`config.mk`:
```
export PLATFORM = asap7
export DESIGN_NAME = ctrl_pb200
export DESIGN_NICKNAME = d
export VERILOG_FILES = /design/src/rtl/ctrl_pb200.sv
export SDC_FILE = /design/constraint.sdc
export NUM_CORES = 1
export LEC_CHECK = 0
export ABC_AREA = 1
export BUFFER_PORTS_ARGS = -buffer_cell BUFx2_ASAP7_75t_R
export CAP_MARGIN = 15
export CELL_PAD_IN_SITES_DETAIL_PLACEMENT = 2
export CELL_PAD_IN_SITES_GLOBAL_PLACEMENT = 2
export CORE_MARGIN = 2
export CORE_UTILIZATION = 31
export CORNER = WC
export DETAILED_ROUTE_END_ITERATION = 12
export PLACE_DENSITY_LB_ADDON = 0.25
export SETUP_SLACK_MARGIN = 5.0
export SLEW_MARGIN = 5
export SYNTH_ARGS = -nofsm -noshare
export SYNTH_HDL_FRONTEND = slang
export SYNTH_SLANG_ARGS = --single-unit
```
`constraint.sdc`:
```
# times in ps, capacitances in fF
create_clock -name clk -period 710 [get_ports clk]
set_input_delay 35.5 -clock clk [delete_from_list [all_inputs] [get_ports clk]]
set_output_delay 35.5 -clock clk [all_outputs]
set_load 5 [all_outputs]
```
`src/rtl/ctrl_pb200.sv`:
```
// Sequencer for a second-order IIR section: a fixed seven-step Moore FSM that
// steers a shared multiply-accumulate datapath once per input sample.
module ctrl_pb200 #(
    parameter int NSTEP = 7
) (
    input  logic       clk,
    input  logic       reset,
    input  logic       start,
    output logic [2:0] controlS,
    output logic [1:0] controlC,
    output logic [2:0] controlZ,
    output logic       en_acum1,
    output logic       en_acum2,
    output logic       en_acum3,
    output logic       en_fk,
    output logic       en_shift,
    output logic       en_yk,
    output logic       busy,
    output logic       done,
    output logic       overrun
);

    typedef enum logic [2:0] {
        IDLE = 3'd0,
        S1   = 3'd1,
        S2   = 3'd2,
        S3   = 3'd3,
        S4   = 3'd4,
        S5   = 3'd5,
        S6   = 3'd6,
        S7   = 3'd7
    } state_t;

    localparam logic [2:0] LAST_STEP = NSTEP[2:0];

    state_t state_p0;
    state_t state_nxt;

    // State register
    always_ff @(posedge clk or posedge reset) begin
        if (reset) begin
            state_p0 <= IDLE;
        end else begin
            state_p0 <= state_nxt;
        end
    end

    // A start seen while a sample is still being processed is flagged for one cycle
    always_ff @(posedge clk or posedge reset) begin
        if (reset) begin
            overrun <= 1'b0;
        end else begin
            overrun <= start && (state_p0 != IDLE);
        end
    end

    always_comb begin
        state_nxt = IDLE;
        case (state_p0)
            IDLE: state_nxt = start ? S1 : IDLE;
            S1, S2, S3, S4, S5, S6, S7: begin
                if (state_p0 == state_t'(LAST_STEP)) begin
                    state_nxt = IDLE;
                end else begin
                    state_nxt = state_t'(state_p0 + 3'd1);
                end
            end
            default: state_nxt = IDLE;
        endcase
    end

    // Moore output decode: every control is a function of the registered state only
    always_comb begin
        controlS = 3'b000;
        controlC = 2'b00;
        controlZ = 3'b000;
        en_acum1 = 1'b0;
        en_acum2 = 1'b0;
        en_acum3 = 1'b0;
        en_fk    = 1'b0;
        en_shift = 1'b0;
        en_yk    = 1'b0;
        done     = 1'b0;
        busy     = (state_p0 != IDLE);
        case (state_p0)
            S1: begin
                controlS = 3'b001; controlC = 2'b01; controlZ = 3'b001;
                en_acum1 = 1'b1;
            end
            S2: begin
                controlS = 3'b010; controlC = 2'b10; controlZ = 3'b011;
                en_acum2 = 1'b1;
            end
            S3: begin
                controlZ = 3'b100;
                en_fk    = 1'b1;
            end
            S4: begin
                controlS = 3'b011; controlC = 2'b11;
                en_acum1 = 1'b1;
            end
            S5: begin
                controlS = 3'b100; controlC = 2'b01; controlZ = 3'b011;
                en_acum2 = 1'b1;
            end
            S6: begin
                controlS = 3'b101; controlC = 2'b10; controlZ = 3'b100;
                en_acum3 = 1'b1;
            end
            S7: begin
                controlZ = 3'b101;
                en_yk    = 1'b1;
                en_shift = 1'b1;
                done     = 1'b1;
            end
            default: ;
        endcase
    end

endmodule

```
==> summary.txt, run 1 <==
Logic synthesis
  • Yosys cell types: 21
  • XOR/XNOR share of the synthesized area: 2.88%
  • Simple-gate area share of the yosys netlist: 35.1%
  • Mean Syn Cell Area: 0.141 um2
  • Largest family of logic cells by synthesized area: simple AND/OR/NAND/NOR gates
  • Post-synthesis sequential area ratio: 25.0%
  • Synth Instances: 43
  • Flops & latches, synth: 4
  • Synth warnings: 1
  • Adder-cell share of the synthesized area: 0%
  • Post-synth design cell area: 6.07 um2
  • Compound-gate portion of the synthesized area: 13.2%

CTS
  • Clock latency on the worst-skew pair: 50 ps
  • Hold buffer count at CTS: 1
  • H-tree depth: 1
  • Clock root cell: BUFx2
  • Clock buffer depth: 2
  • CTS Sinks: 4
  • CTS resizes: 0
  • Post-CTS setup buffers: 0
  • CTS tree: done
  • Total CTS buffers: 3
  • Clk pin slew, worst setup/hold paths: 14 ps

Timing
  • Count of final setup violators: 0
  • Final Hold Fails: 0
  • Setup TNS Final: 0 ps
  • Fmax: 2200 MHz
  • Clk_skew: 1.88 ps
  • Worst slew margin: 32.9%
  • Tcrit/Tclk final: 64.0%
  • RSZ-0062 raised after global routing: no
  • Final min period: 454 ps
  • Final Max Slew Viols: 0
  • Worst slew pin tran: 215 ps

Power
  • Internal Power: 0.0000365 W
  • Worst VDD drop: 0.00186 V
  • Sw Ratio: 60.0%
  • Comb power frac: 72.5%
  • Leak pwr: 75.6 nW
  • Power Dens Cells: 11,800 mW/mm2
  • Seq pwr share: 21.7%
  • Clock share of power: 5.8%
  • Net switching power figure: 0.0000549 W

Floorplan
  • IO Pins: 20
  • Die height: 8.42 um
  • Die ar.: 70.9 um2
  • Num rows: 15
  • Starting Density: 34.7%
  • Core area: 17.5 um2
  • Die X: 8.42 um

Critical path
  • Buffer and inverter count on the worst path: 2
  • FF-to-FF path depth: 3
  • Largest delay share family, worst path: flip-flops
  • WP depth: 4
  • Critical Setup Path Class: reg -> out
  • Setup crit end kind: primary output
  • CP cell instances: INVx2 -> NAND2x1 -> AOI21x1 -> BUFx2
  • CP max stage delay: 173 ps
  • Critical Path RT: 675 ps
  • Maximum fanout along the worst path: 11
  • Critical Path Start Type: register
  • Critical Path AT: 419 ps
  • Crit path max-delay cell type: DFFASRHQNx1

GRT
  • Largest net degree at the start of global routing: 12
  • First-pass GRT wire length: 224 um
  • Total gr overflow: 0
  • Vias in the first global route: 455
  • All-Layer GR Usage: 2.68%

Final layout
  • Fin area: 7.74 um2
  • ANT cells: 0
  • Layout area overhead: 27.7%
  • Post-layout util: 44.3%
  • Most common cell after layout, fill and taps aside: BUFx2
  • NumNets Final: 68
  • Most frequent cells in the layout: BUFx2 (23), NAND2x1 (9), DFFASRHQNx1 (4), TIEHIx1 (4)
  • Fraction of layout cells with a size suffix above 1: 55.6%

Placed design
  • PortBufs: 19
  • Area post-placement: 7.45 um2
  • Placer Congestion: 0.522
  • Detailed placement HPWL: 119 um

Hold path
  • Hold crit path type: in -> reg
  • Hold depth: 2

Drt
  • DRT M2 WL: 43 um
  • Post-Route WL: 139 um
  • Via count: 422
  • Post-DR wirelength/cell: 1.49 um
  • DR pass1 iterations: 2
  • 1st-iter DRT viols: 25
  • Drt via density: 4.54
  • DRC Markers: 0
  • M4 routed WL: 24 um
  • M3 Wirelength: 64 um
  • Antenna-violating nets left: 0

Flow run
  • Max-cap violations: 0

Status
  • Status: complete, no violations
==> state kept, by name (all words and copies together) (netlist names) <==
name,cells
overrun,1
state_p0,3
==> path summary, 6_finish.rpt <==
| check | from | endpoint | slack (ps) |
|---|---|---|---|
| worst max-delay path | state_p0[0]$_DFF_PP0_ | controlS[2] | 256 |
| worst min-delay path | start | overrun$_DFF_PP0_ | 14 |
| worst max register to register | state_p0[0]$_DFF_PP0_ | state_p0[1]$_DFF_PP0_ | 374 |
| worst min register to register | state_p0[2]$_DFF_PP0_ | state_p0[2]$_DFF_PP0_ | 174 |
| max in group asynchronous | reset | state_p0[2]$_DFF_PP0_ | 671 |
| min in group asynchronous | reset | state_p0[1]$_DFF_PP0_ | 23 |
==> power by group through the flow <==
stage                logic, W  clock network (W)  registers (W)
CTS                 0.0000676         0.00000539      0.0000201
global route        0.0000695         0.00000564      0.0000205
global placement    0.0000672                  0      0.0000200
detailed placement  0.0000672                  0      0.0000202
finish              0.0000663         0.00000526      0.0000199
floorplan           0.0000688                  0      0.0000112
==> per-stage QoR <==
step | setup WS (ps) | cells | hold WS, ps | power, W
after floorplan | 390 | 46 | 20.1 | 0.0000801
final | 256 | 93 | 13.8 | 0.0000915
after global routing | 237 | 93 | 12.4 | 0.0000957
after global placement | 317 | 89 | 49.5 | 0.0000872
after detailed placement | 306 | 89 | 49.7 | 0.0000874
after CTS | 251 | 93 | 13.5 | 0.0000931
==> kinds of logic (layout without fill, tap and decap cells) <==
| group | after synthesis | in the layout |
|---|---|---|
| compound gates | 7 | 7 |
| xor+xnor | 1 | 1 |
| buf+inv | 11 | 28 |
| flops | 4 | 4 |
| other cells | 1 | 4 |
| simple gates | 19 | 19 |
==> layout make-up <==
cell class / instances / area [um2]
Inverter: 5 / 0.394
Multi-Input combinational cell: 27 / 3.11
Sequential cell: 4 / 1.52
Tie cell: 4 / 0.175
Fill cell: 125 / 9.75
Timing Repair Buffer: 20 / 1.46
Clock buffer: 3 / 0.219
Tap cell: 30 / 0.875
==> synth_stat cells <==
master | n | share of area (%)
INVx8 | 1 | 2.4
NOR2x2 | 1 | 2.4
TIEHIx1 | 1 | 0.72
BUFx2 | 3 | 3.6
NAND2x2 | 1 | 2.4
NOR2x1 | 1 | 1.4
AOI21x1 | 1 | 1.9
BUFx12f | 3 | 13
XOR2x1 | 1 | 2.9
DFFASRHQNx1 | 4 | 25
OA21x2 | 3 | 5.0
NAND3x2 | 1 | 4.8
OAI22x1 | 1 | 2.4
NAND3x1 | 2 | 5.3
AND2x2 | 3 | 4.3
INVx2 | 1 | 0.96
INVx5 | 1 | 1.7
NAND2x1 | 9 | 13
OR3x1 | 1 | 1.4
OAI21x1 | 2 | 3.8
INVx1 | 2 | 1.4
==> per-layer routing <==
layer / share of wire (%) / GRT usage (%) / vias to the layer above
M7: 0 / 0 / -
M6: 0 / 0 / 0
M5: 5.0 / 1.73 / 0
M4: 17 / 2.54 / 13
M3: 46 / 5.17 / 31
M2: 31 / 3.91 / 215
M1: - / - / 163
(Power assumes the default switching activity.)
==> inputs of run 2 (changes only) <==
CORE_UTILIZATION = 26   (was 31)
clock period = 370 ps   (was 710 ps; I/O delays follow)
==> run 2 against run 1 <==
  * Setup slack worse by 230 ps
  * Clock-buffer cell count unchanged
  * Utilization down 6.5 points
  * Critical endpoint unchanged
  * Global-route usage down 0.47 points
  * Routed wire length down 2.9%
  * Via count up 0.71%
  * Largest power group unchanged
  * Worst hold slack worse by 6.8 ps
  * Register-to-register slack worse by 280 ps
  * Final area up 6.2%
==> summary.txt, run 2 (synthesis results as in run 1) <==
Status
  • Status: complete, no violations (unchanged)

Final layout
  • Post-route non-filler standard cell count: 102 (was 93)
  • Most frequent cells in the layout: BUFx2 (28), NAND2x1 (9), DFFASRHQNx1 (4), TIEHIx1 (4) (was BUFx2 (23), NAND2x1 (9), DFFASRHQNx1 (4), TIEHIx1 (4))
  • Most common cell after layout, fill and taps aside: BUFx2 (unchanged)
  • NumNets Final: 73 (was 68)
  • Sequential cell area: 1.52 um2 (unchanged)
  • Top Registers: state_p0: 3 flops, overrun: 1 flops (unchanged)
  • Multi-input gate area: 3.11 um2 (unchanged)
  • Fraction of layout cells with a size suffix above 1: 58.8% (was 55.6%)
  • Fill count: 149 (was 125)
  • Layout area overhead: 35.6% (was 27.7%)
  • Max FFs per register: 3 (unchanged)
  • ANT cells: 0 (unchanged)
  • Largest reg by FF count: state_p0 (unchanged)

CTS
  • Clk pin slew, worst setup/hold paths: 14 ps (about the same)
  • CTS Sinks: 4 (unchanged)
  • Clock latency on the worst-skew pair: 50 ps (about the same)
  • Clock root cell: BUFx2 (unchanged)
  • Clock buffer depth: 2 (unchanged)
  • H-tree depth: 1 (unchanged)
  • CTS resizes: 0 (unchanged)
  • Total CTS buffers: 3 (unchanged)
  • CTS tree: done (unchanged)

Critical path
  • Critical Path AT: 329 ps (was 419 ps)
  • Critical Path RT: 352 ps (was 675 ps)
  • Setup crit end kind: primary output (unchanged)
  • Critical Setup Path Class: reg -> out (unchanged)
  • Maximum fanout along the worst path: 9 (was 11)
  • Critical Path Start Type: register (unchanged)

Timing
  • Setup TNS Final: 0 ps (unchanged)
  • Final Hold Fails: 0 (unchanged)
  • Fmax: 2880 MHz
  • Tcrit/Tclk final: 93.8%
  • Final min period: 347 ps
  • Worst slew margin: 66.8% (was 32.9%)
  • Worst slew pin tran: 106 ps (was 215 ps)
  • Clk_skew: 1.83 ps (was 1.88 ps)
  • Final Max Slew Viols: 0 (unchanged)
  • Count of final setup violators: 0 (unchanged)
  • RSZ-0062 raised after global routing: no (unchanged)

GRT
  • Vias in the first global route: 457 (was 455)
  • All-Layer GR Usage: 2.21% (was 2.68%)
  • First-pass GRT wire length: 218 um (was 224 um)
  • Total gr overflow: 0 (unchanged)
  • Largest net degree at the start of global routing: 10 (was 12)

Hold path
  • Hold crit path type: in -> async (was in -> reg)

Power
  • Internal Power: 0.0000719 W (was 0.0000365 W)
  • Clock share of power: 5.7% (was 5.8%)
  • Power Dens Cells: 21,600 mW/mm2 (was 11,800 mW/mm2)
  • Net switching power figure: 0.000106 W (was 0.0000549 W)
  • Worst VDD drop: 0.00437 V (was 0.00186 V)
  • Sw Ratio: 59.6% (was 60.0%)
  • Seq pwr share: 10.9% (was 21.7%)
  • Comb power frac: 83.5% (was 72.5%)
  • Leak pwr: 80.3 nW (was 75.6 nW)

Drt
  • DR pass1 iterations: 2 (unchanged)
  • Via count: 425 (was 422)
  • M3 Wirelength: 62 um (was 64 um)
  • DRT M2 WL: 42 um (was 43 um)
  • Post-DR wirelength/cell: 1.32 um (was 1.49 um)
  • Drt via density: 4.17 (was 4.54)
  • DRC Markers: 0 (unchanged)
  • Post-Route WL: 135 um (was 139 um)
  • 1st-iter DRT viols: 11 (was 25)
  • M4 routed WL: 17 um (was 24 um)
  • Antenna-violating nets left: 0 (unchanged)

Floorplan
  • Die height: 8.83 um (was 8.42 um)
  • Core area: 21.8 um2 (was 17.5 um2)
  • Die X: 8.83 um (was 8.42 um)
  • Num rows: 17 (was 15)
  • IO Pins: 20 (unchanged)
  • Starting Density: 27.8% (was 34.7%)
  • Die ar.: 78.0 um2 (was 70.9 um2)

Placed design
  • Detailed placement HPWL: 116 um (was 119 um)
  • Cell total after placement: 97 (was 89)
  • PortBufs: 19 (unchanged)
  • Placer Congestion: 0.479 (was 0.522)

Flow run
  • Max-cap violations: 0 (unchanged)
## run 2: cell types whose count changed in the layout (fill, tap and decap cells not counted)
cell / change
BUFx2: +5
## run 2: critical path, cell delays in order, from the launching register on
cell and delay, ps:
DFFASRHQNx1 77, BUFx2 71, INVx5 29, NAND2x1 31
AOI21x1 21, BUFx2 47
## run 2: per-stage QoR
stage	hold slack (ps)	cell area, um2	utilization (%)	total power [W]	setup slack, ps
floorplan	3.09	6.20	-	0.000154	67.3
global placement	33.0	7.86	36.0	0.000170	75.6
detailed placement	33.7	7.86	36.0	0.000170	75.2
CTS	6.38	8.22	37.7	0.000181	18.6
global route	6.06	8.22	37.7	0.000187	8.21
finish	7.05	8.22	37.7	0.000178	22.9
## run 2: path summary, 6_finish.rpt
kind / from / to / slack, ps / cells after the start
min in group clk: start / overrun$_DFF_PP0_ / 23 / 3
min: reset / state_p0[1]$_DFF_PP0_ / 7 / 3
max: state_p0[1]$_DFF_PP0_ / controlS[2] / 23 / 5
min reg2reg: state_p0[0]$_DFF_PP0_ / overrun$_DFF_PP0_ / 136 / 2
max in group asynchronous: reset / overrun$_DFF_PP0_ / 347 / 3
max reg2reg: state_p0[1]$_DFF_PP0_ / overrun$_DFF_PP0_ / 98 / 3
## run 2: layer usage
| layer | track usage, % | up-vias | part of all wire, % |
|---|---|---|---|
| M7 | 0 | - | 0 |
| M4 | 1.36 | 13 | 13 |
| M6 | 0 | 0 | 0 |
| M2 | 3.63 | 212 | 31 |
| M3 | 4.19 | 27 | 46 |
| M5 | 1.75 | 0 | 8.9 |
| M1 | - | 173 | - |
## run 2: power by group through the flow
| stage | combinational [W] | sequential [W] | clock (W) |
|---|---|---|---|
| 3_3_place_gp | 0.000151 | 0.0000194 | 0 |
| 5_1_grt | 0.000156 | 0.0000195 | 0.0000110 |
| 6_report | 0.000149 | 0.0000193 | 0.0000101 |
| 4_1_cts | 0.000152 | 0.0000194 | 0.0000102 |
| 2_1_floorplan | 0.000132 | 0.0000216 | 0 |
| 3_5_place_dp | 0.000151 | 0.0000195 | 0 |
## run 2: layout make-up
| cell class | count | area share, % |
|---|---|---|
| Clock buffer | 3 | 2.66 |
| Tap cell | 34 | 12.1 |
| Inverter | 5 | 4.79 |
| Tie cell | 4 | 2.13 |
| Timing Repair Buffer | 25 | 22.2 |
| Sequential cell | 4 | 18.4 |
| Multi-Input combinational cell | 27 | 37.8 |
## run 2: timing repair
item / CTS / global route
setup buffers: 0 / 0
hold buffers: 2 / 0
hold endpoints to repair: 5 / 0
==> inputs of run 3 (changes only) <==
GPL_ROUTABILITY_DRIVEN = 0   (was default)
REMOVE_ABC_BUFFERS = 1   (was default)
==> run 3 against run 2 <==
  * Clock power barely moved
  * Clock-buffer cell count did not move
  * Routed wire length fell by 5.2%
  * Worst hold slack got worse by 0.54 ps
  * Setup slack improved by 0.37 ps
  * Combinational power barely moved
  * Die area did not move
  * First-iteration DRC count fell by 45%
  * Register-to-register slack barely moved
  * Power fell by 0.73%
  * Via count fell by 0.47%
  * Sequential share of layout area rose by 0.13 points
==> summary.txt, run 3 (synthesis results as in run 1) <==
Status
  • Status: complete, no violations (unchanged)

Critical path
  • R2r setup slk: 97 ps (was 98 ps)
  • Crit path max-delay cell type: DFFASRHQNx1 (unchanged)
  • Critical Path RT: 352 ps (about the same)
  • Critical Path Start Type: register (unchanged)
  • CP dominant cell by count: BUFx2 (unchanged)
  • FF-to-FF path depth: 3 (unchanged)
  • Setup crit end kind: primary output (unchanged)
  • CP cell instances: BUFx2 -> NAND2x2 -> AND2x2 -> BUFx2 (was BUFx2 -> INVx5 -> NAND2x1 -> AOI21x1 -> BUFx2)
  • CP max stage delay: 81 ps (was 77 ps)
  • Critical R2R Capture: overrun$_DFF_PP0_ (unchanged)
  • Reg-to-reg startpoint: state_p0[1]$_DFF_PP0_ (unchanged)
  • Maximum fanout along the worst path: 9 (unchanged)
  • Critical Setup Path Class: reg -> out (unchanged)
  • Critical Path AT: 328 ps (was 329 ps)

Floorplan
  • Die ar.: 78.0 um2 (unchanged)
  • Die X: 8.83 um (unchanged)
  • Num rows: 17 (unchanged)
  • Core area: 21.8 um2 (unchanged)
  • IO Pins: 20 (unchanged)
  • Starting Density: 27.8% (unchanged)
  • Die height: 8.83 um (unchanged)

Power
  • Total Power: 0.000177 W (was 0.000178 W)
  • Leak pwr: 79.8 nW (was 80.3 nW)
  • Worst VDD drop: 0.00355 V (was 0.00437 V)
  • Power Dens Cells: 21,600 mW/mm2 (about the same)

Timing
  • Tcrit/Tclk final: 93.7% (was 93.8%)
  • Clk_skew: 1.88 ps (was 1.83 ps)
  • Count of final setup violators: 0 (unchanged)
  • Final Max Slew Viols: 0 (unchanged)
  • RSZ-0062 raised after global routing: no (unchanged)
  • Fmax: 2880 MHz (about the same)
  • Final Hold Fails: 0 (unchanged)
  • Setup TNS Final: 0 ps (unchanged)
  • WHS: 6.51 ps (was 7.05 ps)
  • Worst slew margin: 66.3% (was 66.8%)
  • Worst slew pin tran: 108 ps (was 106 ps)
  • Final min period: 347 ps (about the same)

CTS
  • Clock latency on the worst-skew pair: 49 ps (was 50 ps)
  • Clock root cell: BUFx2 (unchanged)
  • Clock buffer depth: 2 (unchanged)
  • Clk pin slew, worst setup/hold paths: 14 ps (about the same)
  • CTS tree: done (unchanged)
  • CTS Sinks: 4 (unchanged)
  • Total CTS buffers: 3 (unchanged)
  • H-tree depth: 1 (unchanged)
  • Post-CTS setup buffers: 0 (unchanged)

Placed design
  • Detailed placement HPWL: 113 um (was 116 um)
  • PortBufs: 19 (unchanged)
  • Cell total after placement: 96 (was 97)

Drt
  • Post-Route WL: 128 um (was 135 um)
  • DR pass1 iterations: 2 (unchanged)
  • Antenna-violating nets left: 0 (unchanged)
  • 1st-iter DRT viols: 6 (was 11)
  • Via count: 423 (was 425)
  • Post-DR wirelength/cell: 1.27 um (was 1.32 um)
  • DRC Markers: 0 (unchanged)
  • Drt via density: 4.19 (was 4.17)

Final layout
  • Largest reg by FF count: state_p0 (unchanged)
  • Layout area overhead: 34.6% (was 35.6%)
  • Top Registers: state_p0: 3 flops, overrun: 1 flops (unchanged)
  • Post-route non-filler standard cell count: 101 (was 102)
  • NumNets Final: 72 (was 73)
  • Most frequent cells in the layout: BUFx2 (26), NAND2x1 (9), DFFASRHQNx1 (4), TIEHIx1 (4) (was BUFx2 (28), NAND2x1 (9), DFFASRHQNx1 (4), TIEHIx1 (4))
  • Max FFs per register: 3 (unchanged)
  • ANT cells: 0 (unchanged)
  • Most common cell after layout, fill and taps aside: BUFx2 (unchanged)
  • Fraction of layout cells with a size suffix above 1: 58.2% (was 58.8%)

Flow run
  • Max-cap violations: 0 (unchanged)

Hold path
  • Hold crit path type: in -> async (unchanged)

GRT
  • Largest net degree at the start of global routing: 11 (was 10)
  • All-Layer GR Usage: 2.12% (was 2.21%)
  • Total gr overflow: 0 (unchanged)
  • Vias in the first global route: 448 (was 457)
  • First-pass GRT wire length: 204 um (was 218 um)
-- run 3: area by class of cell --
type / instances / area (um2)
Fill cell: 139 / 13.6
Multi-Input combinational cell: 27 / 3.11
Timing Repair Buffer: 24 / 1.76
Sequential cell: 4 / 1.52
Tap cell: 34 / 0.991
Inverter: 5 / 0.394
Clock buffer: 3 / 0.219
Tie cell: 4 / 0.175
-- run 3: worst max-delay path, delay by kind of cell, from the launching register on --
kind,cells,cell delay (ps)
buf+inv,2,108
flops,1,81
simple gates,2,86
-- run 3: per-stage QoR --
stage | setup slack (ps) | util [%] | instance area (um2)
6_report | 23.3 | 37.4 | 8.16
2_1_floorplan | 29.3 | - | 5.19
5_1_grt | 9.61 | 37.4 | 8.16
3_5_place_dp | 64.9 | 35.7 | 7.79
3_3_place_gp | 69.0 | 35.7 | 7.79
4_1_cts | 9.49 | 37.4 | 8.15
-- run 3: how the worst max path moves through the flow --
stage                          start  slack [ps]           to  cells after the start
5_1_grt        state_p0[1]$_DFF_PP0_          10  controlS[2]                      5
3_3_place_gp   state_p0[0]$_DFF_PP0_          69     en_shift                      4
6_report       state_p0[1]$_DFF_PP0_          23  controlC[1]                      4
4_1_cts        state_p0[0]$_DFF_PP0_           9        en_yk                      4
3_5_place_dp   state_p0[0]$_DFF_PP0_          65        en_yk                      4
2_1_floorplan  state_p0[0]$_DFF_PP0_          29  controlZ[1]                      3
-- run 3: routing by layer --
layer  global-route usage [%]  part of all wire (%)  vias to the layer above  wire length (um)
M7                          0                     0                        -                 0
M6                          0                     0                        0                 0
M5                       2.07                    10                        0                13
M4                      0.420                   4.7                       19                 6
M3                       4.35                    52                       22                66
M2                       3.54                    32                      211                41
M1                          -                     -                      171                 -
-- run 3: power by group --
| group | switching, W | internal, W | total (W) |
|---|---|---|---|
| clock | 0.00000361 | 0.00000633 | 0.00000994 |
| sequential | 0.00000174 | 0.0000172 | 0.0000189 |
| combinational | 0.0000998 | 0.0000478 | 0.000148 |
| total | 0.000105 | 0.0000713 | 0.000177 |
-- run 3: repair_timing --
item	4_1_cts	5_1_grt
setup endpoints to repair	0	7
gates resized for setup	0	1
endpoints found under the hold margin	5	0
hold buffers	2	0
